===== config.mk =====
export PLATFORM = ihp-sg13g2
export DESIGN_NAME = hf4137_4_2_encoder_queue_flat
export DESIGN_NICKNAME = d
export VERILOG_FILES = /design/src/rtl/hf4137_4_2_encoder_queue_if.sv /design/src/rtl/hf4137_4_2_encoder_queue.sv /design/src/flat_wrapper.sv
export SDC_FILE = /design/constraint.sdc
export NUM_CORES = 1
export LEC_CHECK = 0
export BUFFER_PORTS_ARGS = -buffer_cell sg13g2_buf_2
export CAP_MARGIN = 20
export CORE_MARGIN = 20
export CORE_UTILIZATION = 48
export DETAILED_ROUTE_END_ITERATION = 10
export PLACE_DENSITY_LB_ADDON = 0.1
export SLEW_MARGIN = 20
export SYNTH_ARGS = -nofsm -noshare
export SYNTH_HDL_FRONTEND = slang
export SYNTH_SLANG_ARGS = --single-unit
export TNS_END_PERCENT = 5

===== constraint.sdc =====
create_clock -name clk -period 2.6 [get_ports clk]
set_input_delay 0.26 -clock clk [delete_from_list [all_inputs] [get_ports clk]]
set_output_delay 0.26 -clock clk [all_outputs]
set_load 0.02 [all_outputs]

===== src/rtl/hf4137_4_2_encoder_queue_if.sv =====
// ---------------------------------------------------------------------------
// hf4137_4_2_encoder_queue_if
// Groups the request-side pins and the code valid/ready drain port of the
// 4-to-2 encoder queue.
//   slave  : the encoder queue (takes req_n/en_n/code_ready, drives the rest)
//   master : whoever drives the request lines and consumes codes
//   req_n[3:0]  active-low requests (async)   en_n        active-low enable (async)
//   code_out    head code, 0 when empty       code_valid  FIFO non-empty
//   code_ready  consumer accepts head         gs_n        registered group select
//   overflow    sticky dropped-edge flag      fifo_count  FIFO occupancy
// ---------------------------------------------------------------------------
interface hf4137_4_2_encoder_queue_if #(
    parameter int FIFO_DEPTH = 4
);
    logic [3:0]                    req_n;
    logic                          en_n;
    logic [1:0]                    code_out;
    logic                          code_valid;
    logic                          code_ready;
    logic                          gs_n;
    logic                          overflow;
    logic [$clog2(FIFO_DEPTH):0]   fifo_count;

    modport slave (
        input  req_n, en_n, code_ready,
        output code_out, code_valid, gs_n, overflow, fifo_count
    );

    modport master (
        output req_n, en_n, code_ready,
        input  code_out, code_valid, gs_n, overflow, fifo_count
    );
endinterface


===== src/rtl/hf4137_4_2_encoder_queue.sv =====
// ---------------------------------------------------------------------------
// hf4137_4_2_encoder_queue
// Synchronizes four active-low request lines and an active-low enable,
// turns each falling edge into a pending event, picks the highest pending
// index each cycle and queues its 2-bit code in a first-word-fall-through
// FIFO drained over a valid/ready port.
// Ports:
//   clk  - clock, all state on rising edge
//   rst  - asynchronous active-high reset
//   bus  - slave side of hf4137_4_2_encoder_queue_if (requests, enable,
//          code/valid/ready, gs_n, overflow, fifo_count)
// ---------------------------------------------------------------------------
module hf4137_4_2_encoder_queue #(
    parameter int FIFO_DEPTH  = 4,
    parameter int SYNC_STAGES = 2
) (
    input  logic                           clk,
    input  logic                           rst,
    hf4137_4_2_encoder_queue_if.slave      bus
);
    localparam int AW = $clog2(FIFO_DEPTH);
    localparam int CW = AW + 1;

    logic [SYNC_STAGES-1:0][3:0] req_sync_q;
    logic [SYNC_STAGES-1:0]      en_sync_q;
    logic [3:0]                  req_prev_q;
    logic [3:0]                  pending_q, pending_d;
    logic                        gs_n_q, gs_n_d;
    logic                        overflow_q, overflow_d;
    logic [FIFO_DEPTH-1:0][1:0]  mem_q;
    logic [AW-1:0]               wr_ptr_q, rd_ptr_q;
    logic [CW-1:0]               count_q, count_d;

    logic [3:0] req_s;
    logic       en_s;
    logic [3:0] fall;
    logic [3:0] clr;
    logic [1:0] push_idx;
    logic       push, pop;

    assign req_s = req_sync_q[SYNC_STAGES-1];
    assign en_s  = en_sync_q[SYNC_STAGES-1];

    // Falling edge of a synced request, only honoured while enabled; edges
    // seen while disabled are simply lost.
    assign fall = req_prev_q & ~req_s & {4{~en_s}};

    // Fixed priority: highest set pending index wins.
    always_comb begin
        push_idx = 2'd0;
        for (int i = 0; i < 4; i++) begin
            if (pending_q[i]) push_idx = 2'(i);
        end
    end

    assign pop  = (count_q != '0) & bus.code_ready;
    // A full FIFO still accepts a push when the head leaves in the same cycle.
    // Nothing is pushed while disabled: pending is being flushed.
    assign push = (pending_q != 4'b0000) & ~en_s &
                  ((count_q != CW'(FIFO_DEPTH)) | pop);
    assign clr  = push ? (4'b0001 << push_idx) : 4'b0000;

    always_comb begin
        pending_d  = en_s ? 4'b0000 : ((pending_q & ~clr) | fall);
        // A fresh edge on a bit that stays pending merges and is counted as
        // lost; a bit being pushed this cycle just re-arms instead.
        overflow_d = overflow_q | (|(fall & pending_q & ~clr));
        gs_n_d     = ~(~en_s & (req_s != 4'b1111));
        count_d    = count_q;
        case ({push, pop})
            2'b10:   count_d = count_q + CW'(1);
            2'b01:   count_d = count_q - CW'(1);
            default: count_d = count_q;
        endcase
    end

    always_ff @(posedge clk or posedge rst) begin
        if (rst) begin
            req_sync_q <= '1;
            en_sync_q  <= '1;
            req_prev_q <= 4'b1111;
            pending_q  <= 4'b0000;
            gs_n_q     <= 1'b1;
            overflow_q <= 1'b0;
        end else begin
            if (SYNC_STAGES > 1) begin
                req_sync_q <= {req_sync_q[SYNC_STAGES-2:0], bus.req_n};
                en_sync_q  <= {en_sync_q[SYNC_STAGES-2:0], bus.en_n};
            end
            req_prev_q <= req_s;
            pending_q  <= pending_d;
            gs_n_q     <= gs_n_d;
            overflow_q <= overflow_d;
        end
    end

    always_ff @(posedge clk or posedge rst) begin
        if (rst) begin
            mem_q    <= '0;
            wr_ptr_q <= '0;
            rd_ptr_q <= '0;
            count_q  <= '0;
        end else begin
            if (push) begin
                mem_q[wr_ptr_q] <= push_idx;
                wr_ptr_q        <= wr_ptr_q + AW'(1);
            end
            if (pop) rd_ptr_q <= rd_ptr_q + AW'(1);
            count_q <= count_d;
        end
    end

    assign bus.code_valid = (count_q != '0);
    assign bus.code_out   = bus.code_valid ? mem_q[rd_ptr_q] : 2'b00;
    assign bus.gs_n       = gs_n_q;
    assign bus.overflow   = overflow_q;
    assign bus.fifo_count = count_q;
endmodule


===== src/flat_wrapper.sv =====
// flat-port wrapper written by rule: the top's interface ports become plain ports
module hf4137_4_2_encoder_queue_flat 
#(
    parameter int FIFO_DEPTH  = 4,
    parameter int SYNC_STAGES = 2
)
  (clk, rst, bus_req_n, bus_en_n, bus_code_ready, bus_code_out, bus_code_valid, bus_gs_n, bus_overflow, bus_fifo_count);
  hf4137_4_2_encoder_queue_if #(.FIFO_DEPTH(FIFO_DEPTH)) bus_i ();
  input  logic clk;
  input  logic rst;
  input wire logic [$bits(bus_i.req_n)-1:0] bus_req_n;
  input wire logic [$bits(bus_i.en_n)-1:0] bus_en_n;
  input wire logic [$bits(bus_i.code_ready)-1:0] bus_code_ready;
  output wire logic [$bits(bus_i.code_out)-1:0] bus_code_out;
  output wire logic [$bits(bus_i.code_valid)-1:0] bus_code_valid;
  output wire logic [$bits(bus_i.gs_n)-1:0] bus_gs_n;
  output wire logic [$bits(bus_i.overflow)-1:0] bus_overflow;
  output wire logic [$bits(bus_i.fifo_count)-1:0] bus_fifo_count;
  assign bus_i.req_n = bus_req_n;
  assign bus_i.en_n = bus_en_n;
  assign bus_i.code_ready = bus_code_ready;
  assign bus_code_out = bus_i.code_out;
  assign bus_code_valid = bus_i.code_valid;
  assign bus_gs_n = bus_i.gs_n;
  assign bus_overflow = bus_i.overflow;
  assign bus_fifo_count = bus_i.fifo_count;
  hf4137_4_2_encoder_queue #(.FIFO_DEPTH(FIFO_DEPTH), .SYNC_STAGES(SYNC_STAGES)) u_core (.clk(clk), .rst(rst), .bus(bus_i));
endmodule

Word level (Yosys, flattened, before mapping). Cells that the tools add are included.

Register bits after elaboration: 35. Input port bits: 8. Output and inout port bits: 8. Logic and storage cells: 59.

Add/sub/neg operators: 4. $lt $le $gt $ge: 3. Equality and inequality tests: 4. Shifts and indexed selects: 1. Muxes and demuxes: 12. Bitwise logic cells: 16. Reduce and logical (&&, ||, !) cells: 5.

Operators by type and width (count): AND 4 bit (5); 2-to-1 mux 2 bit (5); bitwise mux 8 bit (1); 2-to-1 mux 4 bit (2); NOT 4 bit (2); less-than comparator 2 x 3 -> 1 bit, second input constant (2); one-hot mux 3 bit (2 select lines) (1); adder 2 x 1 -> 2 bit, second input constant (2); AND 1 bit (4); binary-select mux 2 bit (select 2 bit) (1); demux 2 bit (select 2 bit) (1); inequality test 4 bit, second input constant (1); OR 4 bit (1); nonzero test 4 bit (1); OR reduction 4 bit (1); left shift 1 x 2 -> 4 bit, first input constant (1); adder 3 x 1 -> 3 bit, second input constant (1); inequality test 3 bit, second input constant (1); nonzero test 3 bit (1); subtractor 3 x 1 -> 3 bit, second input constant (1); equality test 2 x 1 -> 1 bit, second input constant (1); equality test 2 bit, second input constant (1); >= comparator 2 x 1 -> 1 bit, second input constant (1); NOT 1 bit (2); 4 further kinds (5).

Logic depth before layout (Yosys ltp). Gate-level depths: netlist of the first run.

Depth after elaboration: 9. Mapped depth: 6. Depth with buffers taken out: 4.

Least setup slack after synthesis of the first run. OpenSTA, ideal clock, no wires.

Kind: register to register. Start point: reg u_core.count_q[1], in the netlist u_core.bus.fifo_count[1]. End point: reg u_core.mem_q[2] (netlist name). Library setup time: 118 ps. Data arrival time: 918 ps. Required time: 2482 ps. Slack: 1564 ps. Cell stages (with the launch flop): 6. Path buffers: 1. Period minus slack after synthesis: 1036 ps. Path through: dfrbpq_1 > nor2_1 > a221oi_1 > buf_2 > nand3b_1 > mux2_1.

Cells in the longest elaborated chain, start to end: 4. Elaborated cells on any way between the ends: 5. Classes of those cells: 1 x eq/ne; 3 x bitwise; 1 x reduce/logical.

RTL lines: start: declaration (line hf4137_4_2_encoder_queue.sv:32) `logic [CW-1:0] count_q, count_d;`; start signal: assignment (line hf4137_4_2_encoder_queue.sv:109) `count_q <= count_d;`; nonzero test 3 bit (line hf4137_4_2_encoder_queue.sv:56) `assign pop = (count_q != '0) & bus.code_ready;`; AND 1 bit (line hf4137_4_2_encoder_queue.sv:56); OR 1 bit * (line hf4137_4_2_encoder_queue.sv:60) `((count_q != CW'(FIFO_DEPTH)) | pop);`; AND 1 bit * (line hf4137_4_2_encoder_queue.sv:59) `assign push = (pending_q != 4'b0000) & ~en_s &`; end signal: indexed assignment (line hf4137_4_2_encoder_queue.sv:105) `mem_q[wr_ptr_q] <= push_idx;`; end: declaration (line hf4137_4_2_encoder_queue.sv:30) `logic [FIFO_DEPTH-1:0][1:0] mem_q;`.

Every way passes the cells marked *; elsewhere a longest branch is shown, timed or not. A chain may end at the register's enable or synchronous reset.

Worst setup path after layout of the first run.
Start point: reg u_core.count_q[1], in the netlist u_core.bus.fifo_count[1]. End point: reg u_core.mem_q[4] (netlist name).

The elaborated chain is that of the path after synthesis.

==> results of run 1 <==
[power by group]
part | internal (mW) | switching (mW)
sequential | 0.883 | 0.0642
clock | 0.132 | 0.119
combinational | 0.151 | 0.114
total | 1.17 | 0.297
[per-layer routing]
layer | global-route usage, % | routed length [um]
Metal2 | 10.88 | 2107
Metal3 | 6.693 | 1627
Metal4 | 0.07042 | 13
Metal5 | 0 | 0
[how the worst min path moves through the flow]
stage,startpoint,endpoint,depth (start not counted)
floorplan,u_core.en_sync_q[0]$_DFF_PP1_,u_core.en_sync_q[1]$_DFF_PP1_,0
global placement,u_core.req_sync_q[0]$_DFF_PP1_,u_core.req_s[0]$_DFF_PP1_,0
detailed placement,u_core.req_sync_q[1]$_DFF_PP1_,u_core.req_s[1]$_DFF_PP1_,0
CTS,bus_req_n[0],u_core.req_sync_q[0]$_DFF_PP1_,2
global route,bus_req_n[0],u_core.req_sync_q[0]$_DFF_PP1_,2
finish,bus_req_n[0],u_core.req_sync_q[0]$_DFF_PP1_,2
[flip-flops by register name (all words and copies together), names as in the netlist]
register               count
u_core.bus.gs_n            1
u_core.rd_ptr_q            2
u_core.pending_q           4
u_core.req_s               4
u_core.en_sync_q           2
u_core.mem_q               8
u_core.bus.fifo_count      3
u_core.req_prev_q          4
u_core.bus.overflow        1
u_core.req_sync_q          4
u_core.wr_ptr_q            2
[cells by family (layout without fill, tap and decap cells)]
kind of cell,count (synthesis),count (layout)
buffers and inverters,15,48
AND/OR/NAND/NOR,43,43
flip-flops,35,35
AO/OA/AOI/OAI,19,19
XOR/XNOR,5,5
multiplexers,10,10
[placed cells by master (no fill, tap or decap), drive strengths merged]
cell	instances
and3	1
or2	1
a221oi	1
nor3	5
o21ai	6
or4	1
and2	3
mux4	2
nor4	3
nand3b	4
nor2	8
nand2	4
nand2b	5
dfrbpq	35
mux2	8
nand3	2
or3	3
xnor2	3
nor2b	2
nand4	1
buf	31
a21o	4
a21oi	7
a22oi	1
inv	17
xor2	2
[metrics by stage]
stage	instance area, sq um	power, mW	setup WS (ps)	instances	util, %
2_1_floorplan	2736	1.141	1525	127	-
3_3_place_gp	2883	1.220	1224	146	53.61
3_5_place_dp	2883	1.226	1188	146	53.61
4_1_cts	3041	1.478	1247	160	56.55
5_1_grt	3041	1.527	1122	160	56.55
6_report	3041	1.464	1277	160	56.55
[area by class of cell]
cell class / instances / area, sq um / area share [%]
clock buffer: 9 / 130.6 / 4.296
inverter: 12 / 65.32 / 2.148
timing repair buffer: 22 / 186.9 / 6.146
clock inverter: 5 / 27.22 / 0.8950
multi-input combinational: 77 / 916.3 / 30.13
sequential: 35 / 1715 / 56.38
==> key figures, run 1 <==
Placed design
  – I/O Buffers: 15
  – Dpl hpwl: 2847 um
  – GPL Wtd Cong: 0.5097

Setup path
  – Crit path launch type: register
  – Setup Crit Path Kind: register to register
  – Arrival time worst endpoint: 1420 ps
  – RR Startpoint: u_core.bus.fifo_count[1]$_DFFE_PP0P_
  – Reg-to-reg endpoint: u_core.mem_q[4]$_DFFE_PP0P_
  – Worst Setup End Kind: register
  – CP endpoint: u_core.mem_q[4]$_DFFE_PP0P_
  – Worst Setup SP: u_core.bus.fifo_count[1]$_DFFE_PP0P_
  – Required @ worst endpoint: 2690 ps
  – Worst R2R Path Depth: 4
  – Max incr delay on CP: 430 ps
  – Worst path depth: 4
  – Worst path top cell family by delay: compound AO/OA/AOI/OAI gates
  – CP max-delay cell: a221oi_1
  – Worst path cell trace: nor2_1, a221oi_1, nand3b_1, mux2_1
  – Critical path fanouts, max: 7
  – Bufs and invs on worst path: 0
  – Register-to-register setup slack: 1280 ps

Pwr
  – P_leak: 159.7 nW
  – Pwr Density: 481.4 mW/mm^2
  – VDD IR max: 3893 uV

Die
  – Core Area: 0.005378 sq mm
  – Initial Util: 50.88%
  – Die area: 0.01334 sq mm
  – I/O pin total: 16
  – Die Height: 115.5 um
  – # Taps: 0
  – FP Rows: 19
  – Die Wd: 115.5 um

GRT
  – Initial antenna violation count: 0
  – GRT overflow: 0
  – First-pass GRT wire length: 6314 um
  – Number of global-route vias before repair: 1014
  – Overall Global Routing Usage: 4.276%
  – Largest net degree at the start of global routing: 9

Yosys
  – Top-count cell post-synth: dfrbpq_1
  – Synthesized cell area: 0.002736 sq mm
  – FF+latch count, synth: 35
  – Post-synthesis mux area share: 8.090%
  – Cells after Synth: 127
  – Synth top area share: 62.67%
  – Syn. warnings: 1
  – Netlist cell types: 31
  – Syn Nets: 135
  – Post-synth top cells: dfrbpq_1, inv_1, mux2_1
  – Main combinational cell family by area after synthesis: simple AND/OR/NAND/NOR gates
  – Ys flop type: dfrbpq_1
  – Synth top area cells: dfrbpq_1, mux2_1, mux4_1
  – Avg Inst Size Synth: 21.54 sq um
  – Simple-Gate Fraction of Synth Area: 15.65%
  – XOR/XNOR Fraction of Synth Area: 2.653%
  – Register area share after synthesis: 62.67%
  – Complex-gate fraction of the synthesized area: 7.094%
  – Yosys top cell by area: dfrbpq_1

Clock network
  – CTS tree: done
  – Clock transition at the registers of the reported paths: 40 ps
  – CTS max path bufs: 2
  – Skew-Pair Late Insertion Delay: 210 ps
  – H-tree Lvls: 3
  – PostCTS Resize Cnt: 0
  – CTS root buffer: buf_4
  – Post-CTS Hold Buffers: 0
  – Post-CTS setup buffers: 0
  – TritonCTS buffer count: 9
  – # clock sinks: 35

Timing
  – Period Utilization, post-route: 50.87%
  – Pins over their slew limit: 0
  – Hold Fails Final Rpt: 0
  – RSZ-0062 raised after global routing: no
  – Worst rel slew slack: 80.77%
  – Clk_skew: 7.125 ps
  – Min Hold Slack: 153.9 ps
  – Fin crit period: 1323 ps
  – Post-Route Setup TNS: 0 ps
  – Measured slew at the worst slew-check pin: 482.1 ps
  – Max-fanout violation count: 0
  – F_max: 756.1 MHz
  – Setup Viol. Count Final: 0

Routing
  – Via-to-Cell Ratio: 5.950
  – DRT iter0 DRCs: 41
  – Post-route ant nets: 0
  – TritonRoute pass-1 iters: 2
  – Wire per inst: 23.42 um
  – Vias: 952
  – Post-Route WL: 3747 um
  – # DRC: 0

Flow run
  – Maxcap violations: 0

Worst hold path
  – Hold WC Path Type: input port to register

Finish
  – Area Growth Syn to Fin: 11.14%
  – Final layout net count: 165
  – Fill count: 289
  – Share of layout cells above drive strength 1: 16.88%
  – Diode count: 0

Status
  – Status: complete, no violations
No activity file was read; power rests on OpenSTA's default activity.
==> run 2, diff against run 1 <==
--- a/config.mk
+++ b/config.mk
@@ -5,6 +5,7 @@
 export SDC_FILE = /design/constraint.sdc
 export NUM_CORES = 1
 export LEC_CHECK = 0
+export ABC_AREA = 1
 export BUFFER_PORTS_ARGS = -buffer_cell sg13g2_buf_2
 export CAP_MARGIN = 20
 export CORE_MARGIN = 20
==> constraint.sdc (replaced) <==
create_clock -name clk -period 1.3 [get_ports clk]
set_input_delay 0.13 -clock clk [delete_from_list [all_inputs] [get_ports clk]]
set_output_delay 0.13 -clock clk [all_outputs]
set_load 0.02 [all_outputs]
==> run 2 against run 1 <==
- critical path depth up 2
- highest routed layer unchanged
- critical endpoint is now bus_code_out[0]
- clock skew down 1.7 ps
- area after synthesis down 3.2%
- final cell count up 11%
- worst hold slack worse by 130 ps
- sequential cell count unchanged
- largest cell class unchanged
- via count up 9.0%
- clock power up 110%
- global-route usage up 0.25 points
- die area down 2.1%
- sequential power up 99%
==> key figures, run 2 <==
Status
  – Status: complete, no violations

Finish
  – Most common cell after layout, fill and taps aside: dfrbpq_1
  – Largest Register: u_core.mem_q
  – Max reg flops: 8
  – Final layout net count: 183
  – Area Growth Syn to Fin: 13.70%
  – Fin area: 0.003012 sq mm
  – Share of layout cells above drive strength 1: 21.35%
  – Commonest cells after routing, fill and taps aside: dfrbpq_1, inv_1, o21ai_1
  – Diode count: 0

GRT
  – Busiest grt layer: Metal2
  – Largest net degree at the start of global routing: 9
  – Overall Global Routing Usage: 4.529%
  – GRT overflow: 0
  – Initial antenna violation count: 0
  – Number of global-route vias before repair: 1068
  – GR Util Metal2: 10.78%
  – Metal4 usage: 0%
  – First-pass GRT wire length: 6249 um
  – Metal3 Use GR: 7.694%

Yosys
  – Post-synth top cells: dfrbpq_1, inv_1, o21ai_1
  – Synth top area cells: dfrbpq_1, o21ai_1, inv_1
  – Netlist cell types: 22
  – Synth top area share: 64.73%
  – Synthesized cell area: 0.002649 sq mm
  – Avg Inst Size Synth: 18.66 sq um
  – Syn. warnings: 1
  – Cells after Synth: 142
  – Yosys top cell by area: dfrbpq_1
  – XOR/XNOR Fraction of Synth Area: 3.288%
  – Simple-Gate Fraction of Synth Area: 15.41%
  – Register area share after synthesis: 64.73%
  – Main combinational cell family by area after synthesis: simple AND/OR/NAND/NOR gates
  – Complex-gate fraction of the synthesized area: 10.75%
  – Ys flop type: dfrbpq_1
  – Syn Nets: 150
  – Post-synthesis mux area share: 0%
  – FF+latch count, synth: 35
  – Top-count cell post-synth: dfrbpq_1

Setup path
  – Worst Setup End Kind: output pin
  – Worst R2R Path Depth: 6
  – Critical path fanouts, max: 7
  – Required @ worst endpoint: 1170 ps
  – Setup Crit Path Kind: register to output pin
  – Arrival time worst endpoint: 1000 ps
  – Crit path launch type: register

Placed design
  – Placement Setup Slack: 244.7 ps
  – GPL Wtd Cong: 0.5036
  – Area post-placement: 0.002821 sq mm
  – Dpl hpwl: 2721 um
  – I/O Buffers: 15

Pwr
  – Pwr Density: 1019 mW/mm^2
  – P_leak: 143.1 nW
  – Total power: 3.070 mW
  – VDD IR max: 4565 uV

Routing
  – Post-route ant nets: 0
  – Metal2 WL: 1878 um
  – # DRC: 0
  – TritonRoute pass-1 iters: 4
  – Post-Route WL: 3714 um
  – Metal4 Wirelength: 54 um
  – Via-to-Cell Ratio: 5.831
  – DRT iter0 DRCs: 41
  – Metal3 wire length: 1781 um
  – Vias: 1038
  – Wire per inst: 20.87 um

Die
  – Core Area: 0.005030 sq mm
  – Die area: 0.01306 sq mm
  – Die Height: 114.3 um
  – Die Wd: 114.3 um
  – # Taps: 0
  – Initial Util: 52.67%
  – FP Rows: 18
  – I/O pin total: 16

Timing
  – Post-Route Setup TNS: 0 ps
  – Hold Fails Final Rpt: 0
  – Period Utilization, post-route: 87.19%
  – Worst rel slew slack: 90.92%
  – F_max: 882.2 MHz
  – Min Hold Slack: 22.09 ps
  – Clk_skew: 5.412 ps
  – Fin crit period: 1134 ps
  – Pins over their slew limit: 0
  – Measured slew at the worst slew-check pin: 227.7 ps
  – Max-fanout violation count: 0
  – Setup Viol. Count Final: 0
  – Worst Setup Slack, final: 166.5 ps
  – RSZ-0062 raised after global routing: no

Clock network
  – CTS tree: done
  – CTS root buffer: buf_4
  – Clock transition at the registers of the reported paths: 40 ps
  – PostCTS Resize Cnt: 0
  – # clock sinks: 35
  – CTS max path bufs: 2
  – H-tree Lvls: 3
  – Skew-Pair Late Insertion Delay: 220 ps
  – TritonCTS buffer count: 9

Worst hold path
  – Hold WC Path Type: input port to register
  – Worst Hold Depth: 2

Flow run
  – Maxcap violations: 0
[run 2: changes by cell type after synthesis, sizes merged, moves of 3 or more]
cell	change
nand2	+17
o21ai	+14
and2	-3
or3	-3
nor4	-3
a21o	-3
inv	+14
xnor2	+3
buf	-3
nand2b	-4
mux2	-8
[run 2: kinds of logic (layout without fill, tap and decap cells)]
logic type                count (synthesis)  count (layout)
AOI/OAI and AO/OA                        30              30
and+or+nand+nor                          45              45
xor gates and xnor gates                  6               6
buffers and inverters                    26              62
DFF                                      35              35
[run 2: cell type report]
class / instances / area (sq um)
fillers: 264 / 2018
flip-flops and latches: 35 / 1715
multi-input cells: 81 / 780.2
repair buffers: 22 / 205.0
inverters: 26 / 154.2
clock buffers: 9 / 130.6
clock inverters: 5 / 27.22
[run 2: worst max-delay path, cell delays in order, from the launching register on]
cell and delay (ps):
dfrbpq_1 200, inv_1 70, buf_1 130, a21oi_1 100
o21ai_1 70, a22oi_1 90, buf_2 130
[run 2: repair_timing]
item / 4_1_cts / 5_1_grt
hold buffers: 0 / 2
hold endpoints to repair: 0 / 2
setup buffers: 0 / 0
[run 2: per-layer routing]
| layer | up-vias | part of all wire (%) |
|---|---|---|
| Metal1 | 552 | - |
| Metal2 | 466 | 51 |
| Metal3 | 20 | 48 |
| Metal4 | 0 | 1.5 |
| Metal5 | - | 0 |
[run 2: per-stage QoR]
stage | utilization [%] | instances
3_3_place_gp | 56.10 | 162
2_1_floorplan | - | 142
3_5_place_dp | 56.10 | 162
6_report | 59.88 | 178
5_1_grt | 59.88 | 178
4_1_cts | 59.24 | 176
[run 2: final timing paths]
path / startpoint / to / slack (ps)
worst max-delay path: u_core.rd_ptr_q[0]$_DFFE_PP0P_ / bus_code_out[0] / 170
worst min-delay path: bus_req_n[3] / u_core.req_sync_q[3]$_DFF_PP1_ / 20
worst max register to register: u_core.bus.fifo_count[0]$_DFFE_PP0P_ / u_core.mem_q[3]$_DFFE_PP0P_ / 200
worst min register to register: u_core.en_sync_q[0]$_DFF_PP1_ / u_core.en_sync_q[1]$_DFF_PP1_ / 200
max in group asynchronous: rst / u_core.mem_q[5]$_DFFE_PP0P_ / 740
min in group asynchronous: rst / u_core.req_s[3]$_DFF_PP1_ / 260
[run 2: power breakdown]
part | internal, mW | switching, mW
Sequential | 1.79 | 0.106
Clock | 0.265 | 0.250
Combinational | 0.261 | 0.399
Total | 2.31 | 0.756
==> run 3, diff against run 2 <==
--- a/config.mk
+++ b/config.mk
@@ -11,7 +11,7 @@
 export CORE_MARGIN = 20
 export CORE_UTILIZATION = 48
 export DETAILED_ROUTE_END_ITERATION = 10
-export PLACE_DENSITY_LB_ADDON = 0.1
+export PLACE_DENSITY_LB_ADDON = 0.25
 export SLEW_MARGIN = 20
 export SYNTH_ARGS = -nofsm -noshare
 export SYNTH_HDL_FRONTEND = slang
==> run 3 against run 2 <==
- non-clock buffer count up 1
- design area about the same
- combinational power down 2%
- worst hold slack worse by 1.0 ps
- count of clock-buffer cells in the layout unchanged
- critical path depth unchanged
- via count down 2.4%
- maximum frequency up 2.4%
==> key figures, run 3 (synthesized netlist as in run 2, its figures left out) <==
Clock network
  – CTS max path bufs: 2
  – # clock sinks: 35
  – Clock transition at the registers of the reported paths: 40 ps
  – PostCTS Resize Cnt: 0
  – H-tree Lvls: 3
  – CTS root buffer: buf_4
  – Skew-Pair Late Insertion Delay: 210 ps
  – CTS tree: done
  – Post-CTS setup buffers: 0
  – TritonCTS buffer count: 9

Die
  – FP Rows: 18
  – Die area: 0.01306 sq mm
  – Die Height: 114.3 um
  – I/O pin total: 16
  – Core Area: 0.005030 sq mm
  – # Taps: 0
  – Initial Util: 52.67%
  – Die Wd: 114.3 um

Routing
  – # DRC: 0
  – Vias: 1013
  – Via-to-Cell Ratio: 5.659
  – Post-Route WL: 3569 um
  – Wire per inst: 19.94 um
  – Post-route ant nets: 0
  – TritonRoute pass-1 iters: 4
  – DRT iter0 DRCs: 32

Worst hold path
  – Hold WC Path Type: input port to register

Setup path
  – Worst Setup End Kind: output pin
  – Arrival time worst endpoint: 980 ps
  – Required @ worst endpoint: 1170 ps
  – Setup Crit Path Kind: register to output pin
  – Critical path fanouts, max: 8
  – Crit path launch type: register

Timing
  – Worst rel slew slack: 91.52%
  – Post-Route Setup TNS: 0 ps
  – Pins over their slew limit: 0
  – Setup Viol. Count Final: 0
  – Clk_skew: 1.823 ps
  – Measured slew at the worst slew-check pin: 212.5 ps
  – Fin crit period: 1106 ps
  – Hold Fails Final Rpt: 0
  – RSZ-0062 raised after global routing: no
  – Max-fanout violation count: 0
  – F_max: 903.8 MHz
  – Period Utilization, post-route: 85.11%

Finish
  – Diode count: 0
  – Commonest cells after routing, fill and taps aside: dfrbpq_1, inv_1, o21ai_1
  – Largest Register: u_core.mem_q
  – Share of layout cells above drive strength 1: 22.35%
  – Post-layout util: 59.92%
  – Final layout net count: 184
  – Fin cells: 179
  – Most common cell after layout, fill and taps aside: dfrbpq_1
  – Max reg flops: 8
  – Area Growth Syn to Fin: 13.77%

GRT
  – Number of global-route vias before repair: 1042
  – Largest net degree at the start of global routing: 9
  – GRT overflow: 0
  – First-pass GRT wire length: 5817 um
  – Overall Global Routing Usage: 4.196%
  – Initial antenna violation count: 0

Placed design
  – Dpl hpwl: 2753 um
  – GPL Wtd Cong: 0.4998
  – I/O Buffers: 15
  – Placed insts: 164

Pwr
  – Pwr Density: 1009 mW/mm^2
  – VDD IR max: 5021 uV
  – P_leak: 139.5 nW

Status
  – Status: complete, no violations

Flow run
  – Maxcap violations: 0
## run 3: cell count changes in the layout (fill, tap and decap cells not counted), sizes merged
cell	delta
buf	+2
dlygate4sd3	-1
## run 3: final timing paths
| path | endpoint | depth (start not counted) | start | slack, ps |
|---|---|---|---|---|
| worst max-delay path | bus_code_out[0] | 6 | u_core.rd_ptr_q[0]$_DFFE_PP0P_ | 190 |
| worst min-delay path | u_core.req_sync_q[1]$_DFF_PP1_ | 2 | bus_req_n[1] | 20 |
| max in group asynchronous | u_core.rd_ptr_q[0]$_DFFE_PP0P_ | 4 | rst | 740 |
| worst max register to register | u_core.mem_q[7]$_DFFE_PP0P_ | 6 | u_core.bus.fifo_count[0]$_DFFE_PP0P_ | 230 |
| worst min register to register | u_core.req_s[1]$_DFF_PP1_ | 0 | u_core.req_sync_q[1]$_DFF_PP1_ | 200 |
| min in group asynchronous | u_core.req_sync_q[1]$_DFF_PP1_ | 2 | rst | 170 |
## run 3: cell type report
cell class | count | area [sq um]
clock buffers | 9 | 130.6
clock inverters | 5 | 27.22
fillers | 272 | 2016
inverters | 26 | 154.2
multi-input cells | 81 | 780.2
flip-flops and latches | 35 | 1715
repair buffers | 23 | 206.8
## run 3: power by group
group,switching [mW],internal (mW),total [mW]
clock network,0.234,0.264,0.498
registers,0.104,1.79,1.89
logic,0.390,0.261,0.651
## run 3: metrics by stage
step | setup WS, ps | power (mW) | area, sq um | hold WS, ps
6_report | 193.6 | 3.041 | 3014 | 21.05
5_1_grt | 90.10 | 3.203 | 3014 | 1.422
4_1_cts | 181.9 | 3.075 | 2997 | 10.23
3_5_place_dp | 262.8 | 2.564 | 2840 | 185.6
3_3_place_gp | 267.1 | 2.548 | 2840 | 184.3
2_1_floorplan | 299.3 | 2.345 | 2649 | 180.8
## run 3: layer usage
| layer | global-route usage, % | up-vias | wire, um |
|---|---|---|---|
| Metal2 | 9.238 | 449 | 1799 |
| Metal4 | 0 | 0 | 36 |
| Metal1 | - | 551 | - |
| Metal5 | 0 | - | 0 |
| Metal3 | 7.694 | 13 | 1733 |
## run 3: what timing repair did
action | 4_1_cts | 5_1_grt
endpoints found under the setup margin | 0 | 0
hold buffers | 0 | 1
hold endpoints to repair | 0 | 1
## run 3: critical path: stages (launching register included)
cell and delay [ps]:
dfrbpq_1 190, inv_1 40, buf_1 130, a21oi_1 100
o21ai_1 70, a22oi_1 100, buf_2 120
